### config.mk
export PLATFORM = ihp-sg13g2
export DESIGN_NAME = ltc2308_ctrl
export DESIGN_NICKNAME = d
export VERILOG_FILES = /design/src/rtl/ltc2308_ctrl.sv
export SDC_FILE = /design/constraint.sdc
export NUM_CORES = 1
export LEC_CHECK = 0
export ABC_AREA = 1
export BUFFER_PORTS_ARGS = -buffer_cell sg13g2_buf_2
export CAP_MARGIN = 15
export CORE_ASPECT_RATIO = 0.9
export CORE_MARGIN = 30
export CORE_UTILIZATION = 55
export CTS_CLUSTER_DIAMETER = 100
export CTS_CLUSTER_SIZE = 5
export DETAILED_ROUTE_END_ITERATION = 12
export PLACE_DENSITY = 0.78
export SLEW_MARGIN = 10
export SYNTH_ARGS = -nofsm -noshare
export SYNTH_HDL_FRONTEND = slang
export SYNTH_SLANG_ARGS = --single-unit
### constraint.sdc
create_clock -name clk -period 1.88 [get_ports clk]
set_clock_uncertainty 0.05 [all_clocks]
set_input_delay 0.376 -clock clk [delete_from_list [all_inputs] [get_ports clk]]
set_output_delay 0.376 -clock clk [all_outputs]
set_load 0.005 [all_outputs]
### src/rtl/ltc2308_ctrl.sv
// LTC2308 SPI ADC sequencer: round-robin scan of enabled channels. Each result is tagged
// with the channel whose config word was sent one frame earlier.
module ltc2308_ctrl #(
  parameter int SCK_HALF   = 1,
  parameter int CONVST_CYC = 1,
  parameter int CONV_CYC   = 80,
  parameter int FRAME_CYC  = 110
) (
  input  logic        clk,
  input  logic        rst_n,
  input  logic        enable,
  input  logic [7:0]  ch_mask,
  input  logic        uni,
  output logic        adc_convst,
  output logic        adc_sck,
  output logic        adc_sdi,
  input  logic        adc_sdo,
  output logic        res_valid,
  output logic [2:0]  res_ch,
  output logic [11:0] res_data,
  output logic        busy
);

  localparam int CW = $clog2(FRAME_CYC);
  localparam int HW = (SCK_HALF > 1) ? $clog2(SCK_HALF) : 1;
  localparam logic [CW-1:0] CONVST_LAST = CW'(CONVST_CYC - 1);
  localparam logic [CW-1:0] CONV_LAST   = CW'(CONV_CYC - 1);
  localparam logic [CW-1:0] FRAME_LAST  = CW'(FRAME_CYC - 1);
  localparam logic [HW-1:0] HALF_LAST   = HW'(SCK_HALF - 1);

  typedef enum logic [2:0] {
    S_IDLE,
    S_CONV_HI,
    S_CONV_WAIT,
    S_SHIFT,
    S_GUARD
  } state_t;

  state_t      r_state, w_state_nxt;
  logic [CW-1:0] r_cnt, w_cnt_nxt;
  logic [HW-1:0] r_half, w_half_nxt;
  logic [3:0]  r_nrise, w_nrise_nxt;
  logic        r_sck, w_sck_nxt;
  logic        r_convst, w_convst_nxt;
  logic [5:0]  r_sdi_word, w_sdi_word_nxt;
  logic [11:0] r_shreg, w_shreg_nxt;
  logic [2:0]  r_cur_ch, w_cur_ch_nxt;
  logic [2:0]  r_prev_ch, w_prev_ch_nxt;
  logic        r_prime, w_prime_nxt;
  logic        r_cap12, w_cap12_nxt;
  logic        r_res_valid, w_res_valid_nxt;
  logic [2:0]  r_res_ch, w_res_ch_nxt;
  logic [11:0] r_res_data, w_res_data_nxt;

  logic        w_run;
  logic        w_start;
  logic        w_found_above;
  logic [2:0]  w_lowest;
  logic [2:0]  w_above;
  logic [2:0]  w_next_ch;

  assign w_run = enable && (ch_mask != 8'h00);

  // Scanning downwards leaves the lowest matching index in each result.
  always_comb begin
    w_lowest      = 3'd0;
    w_above       = 3'd0;
    w_found_above = 1'b0;
    for (int i = 7; i >= 0; i--) begin
      if (ch_mask[i]) begin
        w_lowest = 3'(i);
        if (3'(i) > r_cur_ch) begin
          w_above       = 3'(i);
          w_found_above = 1'b1;
        end
      end
    end
    w_next_ch = w_found_above ? w_above : w_lowest;
  end

  always_comb begin
    w_state_nxt     = r_state;
    w_cnt_nxt       = r_cnt + 1'b1;
    w_half_nxt      = r_half;
    w_nrise_nxt     = r_nrise;
    w_sck_nxt       = 1'b0;
    w_convst_nxt    = 1'b0;
    w_sdi_word_nxt  = r_sdi_word;
    w_shreg_nxt     = r_shreg;
    w_cur_ch_nxt    = r_cur_ch;
    w_prev_ch_nxt   = r_prev_ch;
    w_prime_nxt     = r_prime;
    w_cap12_nxt     = 1'b0;
    w_res_valid_nxt = 1'b0;
    w_res_ch_nxt    = r_res_ch;
    w_res_data_nxt  = r_res_data;
    w_start         = 1'b0;

    case (r_state)
      S_IDLE: begin
        w_cnt_nxt = '0;
        if (w_run) begin
          w_start     = 1'b1;
          w_prime_nxt = 1'b1;
        end
      end
      S_CONV_HI: begin
        if (r_cnt == CONVST_LAST) w_state_nxt = S_CONV_WAIT;
      end
      S_CONV_WAIT: begin
        if (r_cnt == CONV_LAST) begin
          w_state_nxt = S_SHIFT;
          w_half_nxt  = '0;
          w_nrise_nxt = 4'd0;
        end
      end
      S_SHIFT: begin
        w_sck_nxt = r_sck;
        if (r_half == HALF_LAST) begin
          w_half_nxt = '0;
          // Rising SCK samples SDO settled since the previous fall; falling SCK advances SDI.
          if (!r_sck) begin
            w_sck_nxt   = 1'b1;
            w_shreg_nxt = {r_shreg[10:0], adc_sdo};
            w_nrise_nxt = r_nrise + 4'd1;
            w_cap12_nxt = (r_nrise == 4'd11);
          end else begin
            w_sck_nxt = 1'b0;
            if (r_nrise == 4'd12) w_state_nxt = S_GUARD;
            else                  w_sdi_word_nxt = {r_sdi_word[4:0], 1'b0};
          end
        end else begin
          w_half_nxt = r_half + 1'b1;
        end
      end
      S_GUARD: begin
        if (r_cnt == FRAME_LAST) begin
          if (w_run) begin
            w_start = 1'b1;
          end else begin
            w_state_nxt = S_IDLE;
            w_cnt_nxt   = '0;
          end
        end
      end
      default: begin
        w_state_nxt = S_IDLE;
        w_cnt_nxt   = '0;
      end
    endcase

    if (w_start) begin
      w_state_nxt    = S_CONV_HI;
      w_cnt_nxt      = '0;
      w_cur_ch_nxt   = w_next_ch;
      w_prev_ch_nxt  = r_cur_ch;
      w_sdi_word_nxt = {1'b1, w_next_ch[0], w_next_ch[2], w_next_ch[1], uni, 1'b0};
    end

    // The first frame after leaving IDLE converts with an unknown config, so it is dropped.
    if (r_cap12) begin
      if (r_prime) begin
        w_prime_nxt = 1'b0;
      end else begin
        w_res_valid_nxt = 1'b1;
        w_res_ch_nxt    = r_prev_ch;
        w_res_data_nxt  = r_shreg;
      end
    end

    w_convst_nxt = (w_state_nxt == S_CONV_HI);
  end

  always_ff @(posedge clk) begin
    if (!rst_n) begin
      r_state     <= S_IDLE;
      r_cnt       <= '0;
      r_half      <= '0;
      r_nrise     <= 4'd0;
      r_sck       <= 1'b0;
      r_convst    <= 1'b0;
      r_sdi_word  <= 6'd0;
      r_shreg     <= 12'd0;
      r_cur_ch    <= 3'd0;
      r_prev_ch   <= 3'd0;
      r_prime     <= 1'b1;
      r_cap12     <= 1'b0;
      r_res_valid <= 1'b0;
      r_res_ch    <= 3'd0;
      r_res_data  <= 12'd0;
    end else begin
      r_state     <= w_state_nxt;
      r_cnt       <= w_cnt_nxt;
      r_half      <= w_half_nxt;
      r_nrise     <= w_nrise_nxt;
      r_sck       <= w_sck_nxt;
      r_convst    <= w_convst_nxt;
      r_sdi_word  <= w_sdi_word_nxt;
      r_shreg     <= w_shreg_nxt;
      r_cur_ch    <= w_cur_ch_nxt;
      r_prev_ch   <= w_prev_ch_nxt;
      r_prime     <= w_prime_nxt;
      r_cap12     <= w_cap12_nxt;
      r_res_valid <= w_res_valid_nxt;
      r_res_ch    <= w_res_ch_nxt;
      r_res_data  <= w_res_data_nxt;
    end
  end

  assign adc_convst = r_convst;
  assign adc_sck    = r_sck;
  assign adc_sdi    = r_sdi_word[5];
  assign res_valid  = r_res_valid;
  assign res_ch     = r_res_ch;
  assign res_data   = r_res_data;
  assign busy       = (r_state != S_IDLE);

endmodule

[Word-level counts from Yosys, hierarchy flattened]
Index checks and enable logic that the tools add are counted.
W data, S select, Z words.
Cells by class
  add/sub/neg operators: 3
  $lt $le $gt $ge: 7
  equality and inequality tests: 14
  mux-type cells: 70
  bitwise logic cells: 5
  reductions and logical operators: 18
Operators with widths (number)
  $mux W3: 31
  $mux W6: 5
  $mux W1: 24
  $pmux W3 S5: 1
  $eq A7 B7 Y1 const B: 2
  $mux W7: 2
  $pmux W7 S2: 1
  $gt A3 B3 Y1 const A: 4
  $mux W4: 3
  $eq A4 B4 Y1 const B: 2
  $ne A2 B2 Y1 const B: 4
  $pmux W4 S2: 1
  $reduce_and A2 Y1: 4
  $reduce_and A4 Y1: 2
  $reduce_bool A8 Y1: 1
  $add A7 B1 Y7 const B: 1
  $logic_not A7 Y1: 1
  $eq A3 B1 Y1 const B: 2
  $eq A3 B2 Y1 const B: 2
  $gt A2 B3 Y1 const A: 2
  $reduce_bool A2 Y1: 3
  $not A1 Y1: 5
  $add A4 B1 Y4 const B: 1
  $pmux W1 S2: 2
  other kinds (11): 11
Word-level totals
  register bits after elaboration: 58
  input port bits: 13
  output and inout port bits: 20
  word-level logic and storage cells: 132

[Logic depth before layout (Yosys ltp)]
Gate-level depths: netlist of the first run.
  depth in word-level cells: 17
  depth in mapped cells: 17
  gate-level depth less buffers: 17

[Least setup slack after synthesis of the first run]
No wires, ideal clock.
  kind: input to register
  start point: input port ch_mask[4]
  end point: register r_cnt[4]
  library setup time: 0.131 ns
  data arrival time: 1.109 ns
  data required time: 1.699 ns
  path slack: 0.590 ns
  cell stages on the path: 10
  path buffers: 0
  path through: inv_1 nand2_1 nor2b_2 a21oi_2 nand2b_2 nor2b_2 inv_4 nor2_2 o21ai_1 nor3_2
Between the ends
  word-level cells in the longest chain between the ends: 6
  elaborated cells between the ends (all ways): 9
  classes of those cells: mux (6); reduce/logical (3)
Ends and longest elaborated chain
  start, declared: RTL line 12  | input logic [7:0] ch_mask,
  $reduce_bool A8 Y1 (*): RTL line 62  | assign w_run = enable && (ch_mask != 8'h00);
  $logic_and A1 B1 Y1 (*): RTL line 62
  $mux W1: RTL line 102, 138
  $mux W1: RTL line 137  | if (r_cnt == FRAME_LAST) begin
  $pmux W1 S2: RTL line 99  | case (r_state)
  $reduce_or A2 Y1 (no source line)
  end signal, assigned: RTL line 193  | r_cnt <= w_cnt_nxt;
  end, declared: RTL line 40  | logic [CW-1:0] r_cnt, w_cnt_nxt;
Mark *: on every way between the ends. The rest lies on a longest branch, timed or not.
A chain may end at the register's enable or synchronous reset.

[Final worst setup path of the first run]
  start point: register r_cnt[6]
  end point: register r_cnt[6]
Between the ends
  word-level cells in the longest chain between the ends: 4
  elaborated cells between the ends (all ways): 8
  classes of those cells: add/sub (1); eq/ne (1); mux (5); reduce/logical (1)
Ends and longest elaborated chain (RTL line)
  $add A7 B1 Y7 / $eq A7 B7 Y1 (equally long branches): 83, 137
  $mux W7 / $mux W1 (equally long branches): 138, 137
  $mux W7 / $pmux W1 S2 (equally long branches): 137, 99
  $pmux W7 S2 / $reduce_or A2 Y1 (equally long branches)
Several ways; a longest one is shown, not always the timed one.

==> impl_metrics.toml, run 1 <==
[grt]
antenna_found_initial = 0
grt_usage_pct = 4.92
grt_max_degree = 17
grt_pass1_vias = 2291
grt_pass1_wl_microns = 13300
grt_overflow = 0

[yosys]
syn_inst = 328
synth-seq-cells = 57
netlist_area_sq_mm = 0.00501
ys_types = 30
synth_flop_cell = "dfrbpq_1"
synth_top_area_share_pct = 55.7
yosysTopAreaCell = "dfrbpq_1"
postSynthAreaPerCell_sq_um = 15.3
yosysWarnings = 1
synth_area_leaders = "dfrbpq_1, a21oi_1, o21ai_1, nand2_1, inv_1"
yosysSeqAreaShare_pct = 55.7

[critical_path]
path_max_fanout = 8
startpoint_type = "register"
worst_ep_arrival_time_ns = 1.52
worstPathRequired_ns = 2.03
end_kind = "register"
slowest_stage = "nand4_1"
crit_path_cell_trace = "inv_1 > nor4_1 > nand4_1 > nor3_2 > nor2b_2 > inv_4 > nor2_2 > o21ai_1 > nor2_1"
worst-setup-path-type = "register to register"
slowest_delay_ns = 0.23
cpLargestDelayFamily = "simple AND/OR/NAND/NOR gates"
crit_buf_inv = 2

[cts]
cts_setup_buffers = 0
clk_latency_ns = 0.33
post_cts_resized = 0
h-tree-depth = 4
cts_tree = "built"
path_clk_slew_ns = 0.03
cts_made_buffers = 17
clock_sinks = 57
hold_buffers = 0
ctsLongestPathBuffers = 2
cts_root_buf = "buf_4"

[pwr]
leakage_nw = 192
seq_power_share_pct = 58.5
clkPwrFrac_pct = 33.7
p_total_mw = 3.01
pwr-share-comb_pct = 7.8
p_int_mw = 2.47
p_sw_share_pct = 18.0
ir_worst_vdd_v = 0.00586
p_sw_uw = 542
power_density_mw_per_mm2 = 490

[timing]
holdWs_ns = 0.208
slew_viol_final = 0
hold_viol = 0
clock.fmax_mhz = 730
layout_worst_path_cycle_share_pct = 72.8
fin_setup_tns_ns = 0
tightest_slew_ns = 0.379
period_needed_ns = 1.37
drv_fanout = 1
relSlewSlack_pct = 84.9
rsz0062_at_grt = "no"
finalSetupViolCount = 0

[floorplan]
taps = 0
ios = 33
rows = 23
die_area_sq_mm = 0.0242
core_area_sq_mm = 0.00872
start_util_pct = 57.5
die_w_microns = 161
die_h_microns = 151

[route]
drt_pre_antenna_iters = 4
remaining_drc_errors = 0
wirelength_microns = 8400
wl_per_cell_microns = 19.0
viasPerCell = 5.17
num_vias = 2285
drtAntennaViolNets = 0
drt-initial-drc-count = 165

[status]
outcome = "finished, violations left"
violations = "fanout limit"

[job]
cap_violations = 0

[place]
dpl.hpwl_microns = 6490
port_buffers = 32
gp_congestion = 0.506

[cells_and_area]
final_layout_size_suffix_gt1_share_pct = 15.4
diodes = 0
seq_area_sq_mm = 0.00279
layout_commonest_cell = "inv_1"
syn_to_final_growth_pct = 22.6
utilization_pct = 70.4
final_nets = 450
fill_cells = 427
final_cell_mix = "inv_1, dfrbpq_1, tiehi"
multi_input_area_sq_mm = 0.00181

[worst_hold_path]
hold_class = "input pin to register"
## Yosys cell counts, types with 2 or more instances
cell type,n
dfrbpq_1,57
inv_1,51
a21oi_1,48
o21ai_1,41
nand2_1,39
nor2_1,25
nand3_1,11
buf_1,10
nor3_1,8
nor2_2,7
inv_2,3
nand4_1,3
nor3_2,3
nor4_1,3
and2_1,2
nor2b_1,2
nor2b_2,2
## per-stage QoR
stage	cell area (sq um)	worst slack, ns	std cells
6_report	6140	0.510	442
5_1_grt	6140	0.376	442
4_1_cts	6140	0.511	442
3_5_place_dp	5710	0.279	418
3_3_place_gp	5710	0.348	418
2_1_floorplan	5420	0.590	384
## state kept, by name (all words and copies together) (netlist names)
signal	flops
r_shreg	12
res_data	12
r_cnt	7
r_sdi_word	5
r_nrise	4
r_cur_ch	3
r_prev_ch	3
r_state	3
res_ch	3
adc_convst	1
adc_sck	1
r_cap12	1
r_prime	1
res_valid	1
## cell families after synthesis
logic type / Yosys count / share of synthesized area [%]
flip-flops: 57 / 55.7
AND/OR/NAND/NOR: 111 / 19.2
AO/OA/AOI/OAI: 92 / 16.9
buffers and inverters: 67 / 8.11
other: 1 / 0.145
## power by group through the flow
stage / Combinational [mW] / Clock, mW / Sequential, mW
final: 0.236 / 1.01 / 1.76
after global routing: 0.270 / 1.08 / 1.76
after CTS: 0.236 / 1.03 / 1.76
after detailed placement: 0.235 / 0 / 1.78
after global placement: 0.228 / 0 / 1.78
after floorplan: 0.171 / 0 / 1.77
## area by class of cell
| type | count | area share, % |
|---|---|---|
| clock buffers | 17 | 6.38 |
| flip-flops and latches | 57 | 45.5 |
| tie cells | 57 | 6.73 |
| clock inverters | 7 | 0.620 |
| repair buffers | 46 | 6.38 |
| multi-input cells | 203 | 29.4 |
| inverters | 55 | 5.05 |
## final timing paths
path | from | end | slack (ns) | cells past startpoint
max | r_cnt[6] | r_cnt[6] | 0.51 | 9
min | adc_sdo | r_shreg[0] | 0.21 | 3
max reg2reg | r_cnt[6] | r_cnt[6] | 0.51 | 9
min reg2reg | r_cnt[0] | r_cnt[0] | 0.23 | 1
## worst reg2reg max path, delay by kind of cell, from the launching register on
kind,cells,stage delay [ns]
AO/OA/AOI/OAI,1,0.16
flip-flops,1,0.18
AND/OR/NAND/NOR,6,0.72
buffers and inverters,2,0.14
## metal layers
layer | global-route usage (%) | vias to the layer above | wire [microns]
Metal1 | - | 1275 | -
Metal2 | 12.9 | 971 | 4660
Metal3 | 7.54 | 37 | 3550
Metal4 | 0 | 2 | 181
Metal5 | 0 | - | 13
(Power assumes the default switching activity.)
==> inputs of run 2 (changes only) <==
--- a/config.mk
+++ b/config.mk
@@ -10,11 +10,11 @@
 export CAP_MARGIN = 15
 export CORE_ASPECT_RATIO = 0.9
 export CORE_MARGIN = 30
-export CORE_UTILIZATION = 55
+export CORE_UTILIZATION = 52
 export CTS_CLUSTER_DIAMETER = 100
 export CTS_CLUSTER_SIZE = 5
 export DETAILED_ROUTE_END_ITERATION = 12
-export PLACE_DENSITY = 0.78
+export PLACE_DENSITY = 0.77
 export SLEW_MARGIN = 10
 export SYNTH_ARGS = -nofsm -noshare
 export SYNTH_HDL_FRONTEND = slang
==> constraint.sdc (replaced) <==
create_clock -name clk -period 1.13 [get_ports clk]
set_clock_uncertainty 0.05 [all_clocks]
set_input_delay 0.226 -clock clk [delete_from_list [all_inputs] [get_ports clk]]
set_output_delay 0.226 -clock clk [all_outputs]
set_load 0.005 [all_outputs]
==> impl_metrics.toml, run 2 (synthesis results as in run 1) <==
[pwr]
p_sw_share_pct = 18.6
clkPwrFrac_pct = 32.4
p_int_mw = 4.22
leakage_nw = 191
power_density_mw_per_mm2 = 738
ir_worst_vdd_v = 0.00723
p_sw_uw = 961
seq_power_share_pct = 56.6
pwr-share-comb_pct = 11.0

[grt]
metal2_usage_pct = 14.3
grt_pass1_wl_microns = 15200
grt-busiest-layer = "Metal2"
grt_max_degree = 17
antenna_found_initial = 0
grt_overflow = 0
grt_pass1_vias = 2610
use_metal3_pct = 7.50
grt_usage_pct = 5.30
metal4_usage_pct = 0.0708

[critical_path]
r2r_end = "r_cur_ch[2]"
ff2ff_setup_slack_ns = -0.18
r2r_start = "r_cnt[1]"
crit_end = "r_cur_ch[2]"
rr_worst_depth = 9
startpoint_type = "register"
path_max_fanout = 5
end_kind = "register"
worst_ep_arrival_time_ns = 1.45
worst-setup-path-type = "register to register"
worstPathRequired_ns = 1.28
setup.worst_path.start = "r_cnt[1]"

[status]
violations = "fanout limit, setup timing"
outcome = "finished, violations left"

[timing]
rsz0062_at_grt = "yes"
slew_viol_final = 0
tightest_slew_ns = 0.196
finalWorstSetupSlack_ns = -0.177
finalSetupViolCount = 25
drv_fanout = 1
relSlewSlack_pct = 92.2
layout_worst_path_cycle_share_pct = 116
hold_viol = 0
clock.fmax_mhz = 765
period_needed_ns = 1.31
fin_setup_tns_ns = -2.65

[place]
dpl.hpwl_microns = 7080
port_buffers = 32
placed_cells = 481
gp_congestion = 0.488

[cells_and_area]
diodes = 0
stdcell_count = 523
fill_cells = 417
syn_to_final_growth_pct = 39.9
final_layout_size_suffix_gt1_share_pct = 22.6
final_cell_mix = "buf_1, tiehi, inv_1, dfrbpq_1, a21oi_1"
layout_commonest_cell = "buf_1"
final_nets = 531

[floorplan]
rows = 24
ios = 33
start_util_pct = 53.5
die_area_sq_mm = 0.0250
die_w_microns = 163
core_area_sq_mm = 0.00936
taps = 0
die_h_microns = 153

[worst_hold_path]
hold_class = "input pin to register"

[route]
remaining_drc_errors = 0
drt-initial-drc-count = 140
drtAntennaViolNets = 0
viasPerCell = 4.96
num_vias = 2593
wl_metal2_microns = 5690
wl_metal4_microns = 265
wirelength_microns = 9570
wl_per_cell_microns = 18.3
wl_metal3_microns = 3620
drt_pre_antenna_iters = 4

[cts]
h-tree-depth = 4
cts_made_buffers = 17
path_clk_slew_ns = 0.03
clock_sinks = 57
cts_root_buf = "buf_4"
clk_latency_ns = 0.33
cts_tree = "built"
ctsLongestPathBuffers = 2

[job]
cap_violations = 0
==> run 2: cell types whose count changed in the layout (fill, tap and decap cells not counted), sizes merged <==
cell  change
buf      +81
==> run 2: per-layer routing <==
metal   part of all wire [%]  vias to the layer above
Metal1                     -                     1446
Metal2                    59                     1096
Metal3                    38                       51
Metal4                   2.8                        0
Metal5                     0                        -
==> run 2: power by group through the flow <==
stage	Combinational (mW)	Clock, mW	Sequential [mW]
2_1_floorplan	0.285	0	2.94
3_3_place_gp	0.458	0	2.95
3_5_place_dp	0.475	0	2.95
4_1_cts	0.536	1.69	2.93
5_1_grt	0.633	1.79	2.94
6_report	0.569	1.68	2.93
==> run 2: layout make-up <==
cell class / count / area [sq um] / share of cell area, %
flip-flops and latches: 57 / 2800 / 39.9
multi-input cells: 203 / 1950 / 27.7
repair buffers: 127 / 1110 / 15.9
tie cells: 57 / 414 / 5.90
clock buffers: 17 / 392 / 5.59
inverters: 55 / 316 / 4.50
clock inverters: 7 / 38.1 / 0.543
==> run 2: worst min path at each step <==
stage          slack, ns    startpoint         end  depth (start not counted)
2_1_floorplan       0.21      r_cnt[0]    r_cnt[0]                          1
3_3_place_gp        0.23      r_cnt[0]    r_cnt[0]                          1
3_5_place_dp        0.23  r_prev_ch[2]   res_ch[2]                          2
4_1_cts             0.05         rst_n  r_nrise[0]                          3
5_1_grt             0.04       adc_sdo  r_shreg[0]                          3
6_report            0.06         rst_n  r_nrise[0]                          3
==> run 2: metrics by stage <==
step / total power [mW] / setup slack, ns / area [sq um] / hold slack, ns / util [%]
final: 5.18 / -0.177 / 7010 / 0.0593 / 74.9
after global routing: 5.36 / -0.247 / 7010 / 0.0416 / 74.9
after CTS: 5.16 / -0.120 / 6930 / 0.0454 / 74.1
after detailed placement: 3.43 / -0.213 / 6240 / 0.233 / 66.6
after global placement: 3.41 / -0.174 / 6240 / 0.229 / 66.6
after floorplan: 3.23 / -0.00778 / 5420 / 0.207 / -
==> run 2: what timing repair did <==
action,4_1_cts,5_1_grt
hold buffers,0,0
pin swaps,10,7
endpoints found under the hold margin,0,0
gates resized for setup,31,11
gates cloned,0,0
setup buffers,15,5
setup endpoints to repair,35,39
==> run 2: critical path, cell delays in order, from the launching register on <==
cell	delay [ns]
dfrbpq_2	0.19
nor4_2	0.15
nand4_1	0.14
buf_2	0.12
nor3_2	0.09
nor2b_2	0.08
inv_4	0.05
buf_8	0.07
nand3_1	0.11
a21oi_1	0.11
